==> config.mk <==
export PLATFORM = asap7
export DESIGN_NAME = am_sample_feeder
export DESIGN_NICKNAME = d
export VERILOG_FILES = /design/src/rtl/am_sample_feeder.sv
export SDC_FILE = /design/constraint.sdc
export NUM_CORES = 1
export LEC_CHECK = 0
export BUFFER_PORTS_ARGS = -buffer_cell BUFx2_ASAP7_75t_R
export CORE_MARGIN = 1
export CORE_UTILIZATION = 30
export CORNER = TC
export CTS_CLUSTER_DIAMETER = 15
export CTS_CLUSTER_SIZE = 20
export DETAILED_ROUTE_END_ITERATION = 7
export PLACE_DENSITY = 0.51
export SYNTH_ARGS = -nofsm -noshare
export SYNTH_HDL_FRONTEND = slang
export SYNTH_SLANG_ARGS = --single-unit
export TNS_END_PERCENT = 50
==> constraint.sdc <==
# times in ps, capacitances in fF
create_clock -name clk -period 430 [get_ports clk]
set_input_delay 21.5 -clock clk [delete_from_list [all_inputs] [get_ports clk]]
set_output_delay 21.5 -clock clk [all_outputs]
set_load 2 [all_outputs]
==> src/rtl/am_sample_feeder.sv <==
// Audio sample buffer feeding an AM PWM modulator: prefills a FIFO, then pops one
// sample per symbol tick into duty. Optional macro AM_FEEDER_HOLD_LAST_EN holds last duty when idle.
module am_sample_feeder #(
  parameter int AM_PWM_STEPS = 64,
  parameter int DATA_WIDTH   = 8,
  parameter int FIFO_DEPTH   = 16,
  parameter int PREFILL      = 8
) (
  input  logic                              clk,
  input  logic                              rst,
  input  logic [DATA_WIDTH-1:0]             in_data,
  input  logic                              in_valid,
  output logic                              in_ready,
  input  logic                              symb_req,
  output logic [$clog2(AM_PWM_STEPS)-1:0]   duty,
  output logic                              playing,
  output logic                              underrun,
  input  logic                              underrun_clr,
  output logic [$clog2(FIFO_DEPTH):0]       fill_level
);

  localparam int DUTY_W = $clog2(AM_PWM_STEPS);
  localparam int PTR_W  = $clog2(FIFO_DEPTH);
  localparam int CNT_W  = PTR_W + 1;
  localparam logic [DUTY_W-1:0] MID_DUTY = DUTY_W'(AM_PWM_STEPS / 2);

  // Input handshake: a sample transfers on a rising edge where in_valid && in_ready;
  // in_ready depends only on the registered count, never on in_valid.
  typedef enum logic {ST_PREFILL = 1'b0, ST_RUN = 1'b1} state_t;

  state_t                state, state_nxt;
  logic [DATA_WIDTH-1:0] mem [FIFO_DEPTH];
  logic [PTR_W-1:0]      wr_ptr, rd_ptr;
  logic [CNT_W-1:0]      count;
  logic                  push, pop, empty, starve;
  logic [DUTY_W-1:0]     idle_duty;

  assign in_ready   = (count != CNT_W'(FIFO_DEPTH));
  assign empty      = (count == '0);
  assign push       = in_valid && in_ready;
  assign pop        = (state == ST_RUN) && symb_req && !empty;
  assign starve     = (state == ST_RUN) && symb_req && empty;
  assign playing    = (state == ST_RUN);
  assign fill_level = count;

`ifdef AM_FEEDER_HOLD_LAST_EN
  assign idle_duty = duty;
`else
  assign idle_duty = MID_DUTY;
`endif

  always_comb begin
    state_nxt = state;
    case (state)
      ST_PREFILL: if (count >= CNT_W'(PREFILL)) state_nxt = ST_RUN;
      ST_RUN:     if (starve) state_nxt = ST_PREFILL;
      default:    state_nxt = ST_PREFILL;
    endcase
  end

  always_ff @(posedge clk) begin
    if (rst) state <= ST_PREFILL;
    else     state <= state_nxt;
  end

  // Storage has no reset; pointers and count define what is valid.
  always_ff @(posedge clk) begin
    if (push) mem[wr_ptr] <= in_data;
  end

  always_ff @(posedge clk) begin
    if (rst) begin
      wr_ptr <= '0;
      rd_ptr <= '0;
      count  <= '0;
    end else begin
      if (push) wr_ptr <= wr_ptr + 1'b1;
      if (pop)  rd_ptr <= rd_ptr + 1'b1;
      case ({push, pop})
        2'b10:   count <= count + CNT_W'(1);
        2'b01:   count <= count - CNT_W'(1);
        default: count <= count;
      endcase
    end
  end

  // Duty changes only on a symbol tick; the top DUTY_W bits of the sample are the step count.
  always_ff @(posedge clk) begin
    if (rst) begin
      duty <= MID_DUTY;
    end else if (symb_req) begin
      if (pop) duty <= mem[rd_ptr][DATA_WIDTH-1 -: DUTY_W];
      else     duty <= idle_duty;
    end
  end

  // A fresh starvation event outranks a clear in the same cycle.
  always_ff @(posedge clk) begin
    if (rst)               underrun <= 1'b0;
    else if (starve)       underrun <= 1'b1;
    else if (underrun_clr) underrun <= 1'b0;
  end

endmodule

# ---- Word-level counts from Yosys, hierarchy flattened
# Memories as Yosys holds them, arrays and structs flattened. A register that Yosys moved wholly into a read port is not among the register bits.
# Cells that the tools add are included.
dict set report op_classes {
  eq_ne 3
  add_sub_neg 4
  mux 11
  order_cmp 1
  n_reduce_logical 8
  bitwise 1
}
# op count
set ops {}
lappend ops {{5-bit case mux with 2 select lines} 1}
lappend ops {{4-bit by 1-bit adder with 4-bit output, second input constant} 2}
lappend ops {{4-bit 2-to-1 mux} 2}
lappend ops {{1-bit 2-to-1 mux} 6}
lappend ops {{6-bit 2-to-1 mux} 1}
lappend ops {{5-bit by 1-bit adder with 5-bit output, second input constant} 1}
lappend ops {{5-bit by 4-bit greater-or-equal comparator with 1-bit output, second input constant} 1}
lappend ops {{5-bit zero test} 1}
lappend ops {{5-bit != test, second input constant} 1}
lappend ops {{5-bit by 1-bit subtractor with 5-bit output, second input constant} 1}
lappend ops {{1-bit logical AND} 4}
lappend ops {{2-bit nonzero test} 2}
lappend ops {{2-bit by 1-bit == test with 1-bit output, second input constant} 1}
lappend ops {{2-bit == test, second input constant} 1}
lappend ops {{1-bit case mux with 2 select lines} 1}
lappend ops {{1-bit zero test} 1}
lappend ops {{1-bit inverter} 1}
dict set report totals {
  memories 1
  ram_bits 128
  register_bits 21
  elab_cells 35
}
# name depth word_bits read_ports rd_ports_with_merged_regs wr line_no
set memory_table {}
lappend memory_table {mem 16 8 1 1 1 32} ;# logic [DATA_WIDTH-1:0] mem [FIFO_DEPTH];

# ---- Logic depth before layout (Yosys ltp)
# Gate-level depths: netlist (run 1).
dict set report logic_depth {
  word_depth 5
  ltp_mapped 10
  ltp_nobuf 10
}

# ---- Worst setup path before layout (run 1)
# Ideal clock, no wire load.
dict set report synth_timing {
  kind {reg-to-reg}
  startpoint {register count[3], in the netlist fill_level[3]}
  endpoint {register count[4], in the netlist fill_level[4]}
  arrival_time_ps 347.0
  stages_incl_launch_ff 10
  setup_ps 17.3
  period_less_slack_ps 364.3
  path_slack_ps 65.7
  required_ps 412.7
  cell_sequence {DFFHQNx1 AND5x1 NOR3x1 AND2x2 FAx1 INVx1 AO221x1 OA211x2 XNOR2x2 AND2x2}
}
dict set report synth_between {
  elab_chain_len 5
  elab_cells_between_ends 11
}
# item line_no
set synth_lines {}
lappend synth_lines {{from (decl)} 34} ;# logic [CNT_W-1:0] count;
lappend synth_lines {{from (signal assigned)} 80} ;# 2'b10: count <= count + CNT_W'(1);
lappend synth_lines {{from (signal assigned)} 81} ;# 2'b01: count <= count - CNT_W'(1);
lappend synth_lines {{from (signal assigned)} 82} ;# default: count <= count;
lappend synth_lines {{parallel branches: the longest is 5 deep, another holds 5-bit by 1-bit subtractor with 5-bit output} n/a}
# Several ways; the timed one is not identified.
# A chain may end at the register's enable or synchronous reset.

# ---- Final worst setup path (run 1)
# Ends and elaborated chain as after synthesis.

==> results of run 1 <==
==> flip-flops by register name, summed over array words and instances, names as in the netlist, named ones only <==
name        count
duty            6
fill_level      5
mem            96
playing         1
rd_ptr          4
underrun        1
wr_ptr          4
==> tightest hold or removal path: stages <==
cell    delay, ps
BUFx2          15
BUFx2          34
AO21x1         30
==> report_power, final <==
part | internal [mW] | switching, mW
combinational | 0.137 | 0.104
sequential | 0.430 | 0.0479
clock | 0.277 | 0.139
total | 0.844 | 0.291
==> per-layer routing <==
metal  wire length, um  share of wire, %  global-route usage (%)
M4                  95               5.7                   1.824
M3                 813                49                   11.97
M7                   0                 0                       0
M6                   0                 0                       0
M5                  19               1.1                   1.214
M2                 746                45                   14.46
==> final cells by class <==
type / count / area (um2) / area share (%)
Clock buffer: 30 / 5.803 / 6.318
Clock inverter: 2 / 0.1458 / 0.1588
Inverter: 69 / 3.033 / 3.302
Multi-Input combinational cell: 410 / 40.65 / 44.26
Sequential cell: 121 / 35.30 / 38.43
Tap cell: 122 / 3.558 / 3.874
Timing Repair Buffer: 45 / 3.353 / 3.651
==> stage by stage <==
stage                     instances  cell area (um2)  setup slack, ps
final                           799            91.84            44.31
after global routing            799            91.84            27.04
after CTS                       799            91.84            46.78
after detailed placement        751            84.72            41.37
after global placement          751            84.72            49.18
after floorplan                 645            83.16            65.66
==> placed cells by master, fill, tap and decap left out, types with 4 or more instances in the layout <==
master,instances
XNOR2x2,4
OR3x1,19
BUFx3,5
DFFHQNx1,120
AND3x1,22
AND2x2,9
OR2x2,7
AO21x2,7
INVx1,68
AND5x1,4
OR4x1,4
BUFx2,45
AND5x2,4
AO221x1,6
NAND2x1,87
OA211x2,44
BUFx10,18
OA21x2,41
AO21x1,65
OAI21x1,12
NOR2x1,58
==> logic make-up after synthesis <==
logic type / Yosys count / share of synthesized area, %
buffers and inverters: 114 / 8.696
AOI/OAI and AO/OA: 180 / 22.44
and+or+nand+nor: 223 / 24.98
xor gates and xnor gates: 5 / 0.9642
adders and majority gates: 2 / 0.4909
DFF: 121 / 42.43
==> worst max-delay path by stage <==
stage                             start  cells past startpoint       endpoint  slack [ps]
after global placement    fill_level[3]                      9  fill_level[4]          49
after global routing      fill_level[3]                     10  fill_level[3]          27
after floorplan           fill_level[3]                      9  fill_level[4]          66
after detailed placement  fill_level[3]                      9  fill_level[4]          41
after CTS                 fill_level[3]                      9  fill_level[4]          47
final                     fill_level[3]                      9  fill_level[4]          44
==> what timing repair did <==
item / in CTS / in global routing
setup buffers: 0 / 0
endpoints found under the hold margin: 99 / 0
hold buffers: 16 / 0
==> flow_metrics.py, run 1 <==
metrics = {
    "outcome": {
        "status": "completed",
    },
    "worst_setup_path": {
        "cp.buffers_inverters": 1,
        "path_class": "reg -> reg",
        "cp_cell_sequence": "AND5x1 -> NOR3x1 -> AND2x2 -> FAx1 -> INVx1 -> AO221x1 -> OA211x2 -> XNOR2x2 -> AND2x2",
        "cp_max_fo": 7,
        "cpLargestDelayFamily": "simple AND/OR/NAND/NOR gates",
        "worstPathArrival_ps": 458,
        "r2r_start": "fill_level[3]",
        "regToRegSetupSlack_ps": 44,
        "reg2reg_depth": 9,
        "start_kind": "register",
        "worstReg2RegEnd": "fill_level[4]",
        "cp.required_ps": 502,
        "crit_path_top_delay_cell": "DFFHQNx1",
        "crit_top_cell": "AND2x2",
        "critPathMaxStageDelay_ps": 73,
        "endpoint_kind": "register",
    },
    "routing": {
        "vias": 5476,
        "via_per_inst": 6.854,
        "ant_nets": 0,
        "drt-initial-drc-count": 180,
        "post_drt_wl_per_cell_um": 2.096,
        "drcViolationCount": 0,
        "drtPass1Iterations": 3,
        "routed_wirelength_um": 1675,
    },
    "power_and_ir_drop": {
        "power_density_mw_per_mm2": 12350,
        "peakVddDrop_mv": 4.877,
        "finalPower_mw": 1.135,
        "p_leak_nw": 82.52,
    },
    "floorplanning": {
        "rows": 61,
        "die_area_um2": 347.8,
        "start_util_pct": 30.46,
        "die_h_um": 18.65,
        "core_area_um2": 273.0,
        "pin_count": 27,
        "die_x_um": 18.65,
    },
    "logic_synthesis": {
        "synth-main-ff-cell": "DFFHQNx1",
        "yosysSeqAreaShare_pct": 42.43,
        "netlist-cell-type-count": 31,
        "yosysTopAreaCell": "DFFHQNx1",
        "netlist.area_leader.share_pct": 42.43,
        "netlist_area_um2": 83.16,
        "synthArstFlopShare_pct": 0,
        "syn_nets": 660,
        "synth_most_common_cell": "DFFHQNx1",
        "synth.top_cells.by_area": "DFFHQNx1 (42%), NAND2x1 (9.2%), AO21x1 (6.8%), OA211x2 (6.2%), NOR2x1 (6.1%)",
        "avgSynthCellArea_um2": 0.1289,
        "ys_top_cells_by_count": "DFFHQNx1 (121), NAND2x1 (87), INVx1 (68)",
        "syn_inst": 645,
        "ys_ff_latch": 121,
        "yosys_warnings": 1,
    },
    "cells_and_area": {
        "layout-drive-gt1-share_pct": 29.54,
        "nets": 679,
        "fill_cells": 1235,
        "utilization_pct": 33.64,
        "antenna_cells": 0,
        "syn2layout_area_growth_pct": 10.43,
    },
    "sta": {
        "maxSlewViolCount": 0,
        "max_freq_ghz": 2.593,
        "setup_viol": 0,
        "period_needed_ps": 385.7,
        "rsz0062_at_grt": "no",
        "finalClockSkew_ps": 5.222,
        "worst_slew_margin_rel_pct": 39.25,
        "timing.hold.ws_ps": 6.510,
        "fin_crit_sh_pct": 89.70,
        "worst_slew_pin_slew_ps": 194.4,
        "tns_ps": 0,
        "hold_viol": 0,
    },
    "hold_path": {
        "min_path_type": "in -> reg",
        "holdPathStages": 3,
        "hold_end": "mem[4][3]",
        "min-delay-start": "in_data[3]",
    },
    "clocking": {
        "root_buffer": "BUFx4",
        "htreeDepth": 4,
        "tritoncts": "done",
        "postCtsResizedCells": 0,
        "clkSinkCount": 121,
        "clk_pin_slew_ps": 15,
        "worstSkewPairLatency_ps": 83,
        "ctsLongestPathBuffers": 2,
        "numCtsBuffers": 17,
    },
    "job": {
        "drv_cap": 0,
    },
    "global_routing": {
        "grt_pass1_wl_um": 2623,
        "track_usage_pct": 6.046,
        "grt_pass1_vias": 5093,
        "overflow": 0,
        "grt_max_degree": 42,
    },
    "placement": {
        "portBuffers": 24,
        "globalplace.congestion": 0.5405,
        "dp_hpwl_um": 1114,
    },
}
(Power assumes the default switching activity.)
==> inputs of run 2 (changes only) <==
Settings changed: CORE_UTILIZATION 30 to 49, PLACE_DENSITY 0.51 to 0.72, REMOVE_ABC_BUFFERS set to 1.
==> run 2 against run 1 <==
Effect of this change: die area shrank 35%; flip-flop and latch count is the same; hold slack lost 3.4 ps; first-iteration DRC count shrank 39%.
==> flow_metrics.py, run 2 (same netlist as run 1, synthesis figures left out) <==
metrics = {
    "outcome": {
        "status": "completed",
    },
    "worst_setup_path": {
        "worstReg2RegEnd": "fill_level[4]",
        "cp_cell_sequence": "AND5x1 -> NOR3x1 -> AND2x2 -> FAx1 -> INVx1 -> AO221x1 -> OA211x2 -> XNOR2x2 -> AND2x2",
        "cp.required_ps": 498,
        "r2r_start": "fill_level[3]",
        "regToRegSetupSlack_ps": 30,
        "reg2reg_depth": 9,
        "start_kind": "register",
        "path_class": "reg -> reg",
        "endpoint_kind": "register",
        "critPathMaxStageDelay_ps": 73,
        "worstPathArrival_ps": 467,
        "crit_top_cell": "AND2x2",
        "crit_path_top_delay_cell": "DFFHQNx1",
        "cp_max_fo": 7,
    },
    "routing": {
        "m4_length_um": 121,
        "drcViolationCount": 0,
        "drt-initial-drc-count": 110,
        "vias": 5566,
        "drtPass1Iterations": 4,
        "m2_length_um": 628,
        "post_drt_wl_per_cell_um": 2.009,
        "dr_wl_m3_um": 758,
        "routed_wirelength_um": 1551,
        "ant_nets": 0,
        "via_per_inst": 7.210,
    },
    "floorplanning": {
        "start_util_pct": 50.57,
        "die_area_um2": 225.8,
        "core_area_um2": 164.5,
        "die_h_um": 15.03,
        "pin_count": 27,
        "die_x_um": 15.03,
        "rows": 47,
    },
    "cells_and_area": {
        "antenna_cells": 0,
        "layout_common_cells": "DFFHQNx1 (120), NAND2x1 (87), INVx1 (68)",
        "largest_register_ffs": 96,
        "largest_register": "mem",
        "final_common_cell": "DFFHQNx1",
        "nets": 680,
        "fill_cells": 863,
        "utilization_pct": 54.93,
        "instances_no_fill": 772,
        "fin_area_um2": 90.34,
        "syn2layout_area_growth_pct": 8.626,
        "layout-drive-gt1-share_pct": 29.65,
    },
    "global_routing": {
        "grt_pass1_vias": 5106,
        "grt_max_degree": 34,
        "track_usage_pct": 8.635,
        "m2_usage_pct": 19.77,
        "grt_use_m3_pct": 17.13,
        "grt_pass1_wl_um": 2496,
        "grt-busiest-layer": "M2",
        "overflow": 0,
        "gr-usage-m4_pct": 2.714,
    },
    "hold_path": {
        "hold_end": "mem[0][3]",
        "min-delay-start": "in_data[3]",
        "holdPathStages": 3,
        "min_path_type": "in -> reg",
    },
    "placement": {
        "dp_hpwl_um": 1033,
        "preCtsSetupSlack_ps": 38.92,
        "dpl_cell_area_um2": 84.02,
        "dpl.cell_count": 723,
        "globalplace.congestion": 0.5739,
        "portBuffers": 24,
    },
    "power_and_ir_drop": {
        "peakVddDrop_mv": 3.200,
        "power_density_mw_per_mm2": 11880,
        "p_leak_nw": 81.39,
        "finalPower_mw": 1.073,
    },
    "sta": {
        "hold_viol": 0,
        "tns_ps": 0,
        "timing.hold.ws_ps": 3.152,
        "rsz0062_at_grt": "no",
        "worst_slew_pin_slew_ps": 170.3,
        "fin_crit_sh_pct": 92.91,
        "worst_slack_ps": 30.47,
        "period_needed_ps": 399.5,
        "worst_slew_margin_rel_pct": 46.78,
        "setup_viol": 0,
        "maxSlewViolCount": 0,
        "max_freq_ghz": 2.503,
        "finalClockSkew_ps": 8.629,
    },
    "clocking": {
        "root_buffer": "BUFx4",
        "numCtsBuffers": 17,
        "clkSinkCount": 121,
        "ctsHoldBuffers": 16,
        "postCtsResizedCells": 0,
        "clk_pin_slew_ps": 14,
        "htreeDepth": 4,
        "worstSkewPairLatency_ps": 86,
        "cts_post_setup_buffers_inserted": 0,
        "ctsLongestPathBuffers": 2,
        "tritoncts": "done",
    },
    "job": {
        "drv_cap": 0,
    },
}
[run 2: cell types whose count changed in the layout (fill, tap and decap cells not counted)]
cell and delta:
BUFx2 -3, BUFx24 -3, BUFx3 -2, BUFx4f +5, BUFx6f +2, INVx3 +2
[run 2: metal layers]
| layer | vias up | share of wire [%] |
|---|---|---|
| M7 | - | 0 |
| M6 | 0 | 0.19 |
| M5 | 2 | 2.5 |
| M4 | 41 | 7.8 |
| M3 | 271 | 49 |
| M2 | 3051 | 40 |
| M1 | 2201 | - |
[run 2: worst max path at each step]
stage	start	slack, ps	to	cells after the start
finish	fill_level[3]	30	fill_level[4]	9
global route	fill_level[3]	24	fill_level[4]	9
CTS	fill_level[3]	37	fill_level[4]	9
detailed placement	fill_level[3]	39	fill_level[4]	9
global placement	fill_level[3]	50	fill_level[4]	9
floorplan	register	-90	duty[4]	5
[run 2: area by class of cell]
cell class	count	area [um2]	area share, %
inverter	69	3.033	3.357
clock inverter	4	0.2916	0.3228
timing repair buffer	46	3.543	3.922
tap	94	2.741	3.034
sequential	121	35.30	39.07
clock buffer	28	4.782	5.294
multi-input combinational	410	40.65	45.00
[run 2: worst max-delay path: cells and delay by family (launching register included)]
| kind | cells | cell delay, ps |
|---|---|---|
| compound gates | 2 | 70 |
| xor+xnor | 1 | 29 |
| simple gates | 4 | 151 |
| buf+inv | 1 | 24 |
| flops | 1 | 73 |
| fa+ha+maj | 1 | 32 |
[run 2: power by group]
part	total (mW)	internal [mW]	switching, mW
registers	0.481	0.431	0.0500
clock network	0.355	0.221	0.134
logic	0.238	0.137	0.100
==> inputs of run 3 (changes only) <==
Settings changed: CORE_MARGIN 1 to 2.
==> run 3 against run 2 <==
Effect of this change: sequential power about the same; power is 2.5% higher; critical path depth did not move; cell area up 0.44%; combinational power about the same; critical endpoint unchanged; largest power group unchanged.
==> flow_metrics.py, run 3 (same netlist as run 1, synthesis figures left out) <==
metrics = {
    "outcome": {
        "status": "completed",
    },
    "sta": {
        "fin_crit_sh_pct": 89.99,
        "max_freq_ghz": 2.584,
        "period_needed_ps": 386.9,
        "tns_ps": 0,
        "timing.hold.ws_ps": 5.728,
        "worst_slew_pin_slew_ps": 170.8,
        "setup_viol": 0,
        "worst_slew_margin_rel_pct": 46.62,
        "hold_viol": 0,
        "maxSlewViolCount": 0,
        "rsz0062_at_grt": "no",
        "worst_slack_ps": 43.06,
        "finalClockSkew_ps": 4.210,
    },
    "cells_and_area": {
        "syn2layout_area_growth_pct": 9.099,
        "nets": 680,
        "layout_common_cells": "DFFHQNx1 (120), NAND2x1 (87), INVx1 (68)",
        "antenna_cells": 0,
        "multiInputGateArea_um2": 40.65,
        "instances_no_fill": 771,
        "utilization_pct": 55.17,
        "largest_register_ffs": 96,
        "largest_register": "mem",
        "fill_cells": 809,
        "seq_area_um2": 35.30,
        "layout-drive-gt1-share_pct": 29.54,
        "final_common_cell": "DFFHQNx1",
        "fin_area_um2": 90.73,
    },
    "clocking": {
        "ctsLongestPathBuffers": 2,
        "numCtsBuffers": 17,
        "root_buffer": "BUFx4",
        "clkSinkCount": 121,
        "cts_post_setup_buffers_inserted": 0,
        "clk_pin_slew_ps": 14,
        "postCtsResizedCells": 0,
        "tritoncts": "done",
        "worstSkewPairLatency_ps": 82,
        "htreeDepth": 4,
        "ctsHoldBuffers": 16,
    },
    "global_routing": {
        "track_usage_pct": 6.625,
        "grt_pass1_wl_um": 2441,
        "overflow": 0,
        "grt_pass1_vias": 4983,
        "grt_max_degree": 34,
    },
    "floorplanning": {
        "rows": 47,
        "die_area_um2": 289.9,
        "die_x_um": 17.03,
        "die_h_um": 17.03,
        "start_util_pct": 50.57,
        "pin_count": 27,
        "core_area_um2": 164.5,
    },
    "worst_setup_path": {
        "worstReg2RegEnd": "fill_level[4]",
        "reg2reg_depth": 9,
        "start_kind": "register",
        "crit_top_cell": "AND2x2",
        "endpoint_kind": "register",
        "worstPathArrival_ps": 455,
        "crit_path_top_delay_cell": "DFFHQNx1",
        "critPathMaxStageDelay_ps": 73,
        "path_class": "reg -> reg",
        "crit_end": "fill_level[4]",
        "regToRegSetupSlack_ps": 43,
        "cp.required_ps": 498,
        "cp_max_fo": 7,
        "critPathLaunch": "fill_level[3]",
        "cp_cell_sequence": "AND5x1 -> NOR3x1 -> AND2x2 -> FAx1 -> INVx1 -> AO221x1 -> OA211x2 -> XNOR2x2 -> AND2x2",
        "r2r_start": "fill_level[3]",
    },
    "routing": {
        "drt-initial-drc-count": 93,
        "via_per_inst": 7.158,
        "drcViolationCount": 0,
        "drtPass1Iterations": 3,
        "ant_nets": 0,
        "routed_wirelength_um": 1533,
        "post_drt_wl_per_cell_um": 1.988,
        "vias": 5519,
    },
    "power_and_ir_drop": {
        "p_switching_mw": 0.2840,
        "combPwrFrac_pct": 21.8,
        "peakVddDrop_mv": 3.366,
        "power_density_mw_per_mm2": 12130,
        "p_clk_share_pct": 34.7,
        "internal_power_mw": 0.8161,
        "power_switching_share_pct": 25.81,
        "p_leak_nw": 82.29,
        "finalPower_mw": 1.100,
        "p_seq_share_pct": 43.5,
    },
    "placement": {
        "preCtsSetupSlack_ps": 42.75,
        "globalplace.congestion": 0.5744,
        "portBuffers": 24,
        "dp_hpwl_um": 1042,
        "dpl_cell_area_um2": 84.11,
        "dpl.cell_count": 724,
    },
    "hold_path": {
        "min_path_type": "in -> reg",
    },
    "job": {
        "drv_cap": 0,
    },
}
## run 3: cell types whose count changed in the layout (fill, tap and decap cells not counted)
cell | previous run | this run
BUFx3 | 3 | 4
BUFx24 | 0 | 1
INVx3 | 4 | 3
BUFx4f | 8 | 4
BUFx10 | 18 | 20
## run 3: power by group through the flow
stage | clock network [mW] | logic (mW) | registers [mW]
6_report | 0.382 | 0.240 | 0.479
4_1_cts | 0.384 | 0.239 | 0.479
2_1_floorplan | 0 | 0.199 | 0.489
3_3_place_gp | 0 | 0.233 | 0.488
5_1_grt | 0.396 | 0.252 | 0.482
3_5_place_dp | 0 | 0.235 | 0.488
## run 3: routing by layer
layer  track usage [%]  up-vias  routed length, um
M6                   0        0                  0
M1                   -     2201                  -
M5               2.002        0                 42
M2               14.87     3015                619
M3               13.22      257                751
M4               2.091       46                120
M7                   0        -                  0
## run 3: worst min-delay path by stage
stage | startpoint | to | slack [ps] | cells past startpoint
5_1_grt | in_data[7] | mem[5][7] | 3 | 3
3_5_place_dp | mem[4][7] | mem[4][7] | 54 | 1
6_report | in_data[7] | mem[5][7] | 6 | 3
4_1_cts | in_data[3] | mem[1][3] | 4 | 3
2_1_floorplan | rst | playing | 29 | 2
3_3_place_gp | mem[13][6] | mem[13][6] | 53 | 1
## run 3: area by class of cell
type                            count  area share, %
Clock buffer                       28          5.769
Clock inverter                      3         0.2410
Inverter                           69          3.342
Multi-Input combinational cell    410          44.80
Sequential cell                   121          38.90
Tap cell                           94          3.021
Timing Repair Buffer               46          3.921
## run 3: critical path: cells and delay by family (launching register included)
family	cells	cell delay, ps
xor gates and xnor gates	1	29
AOI/OAI and AO/OA	2	68
DFF	1	73
and+or+nand+nor	4	150
buffers and inverters	1	22
adders and majority gates	1	28
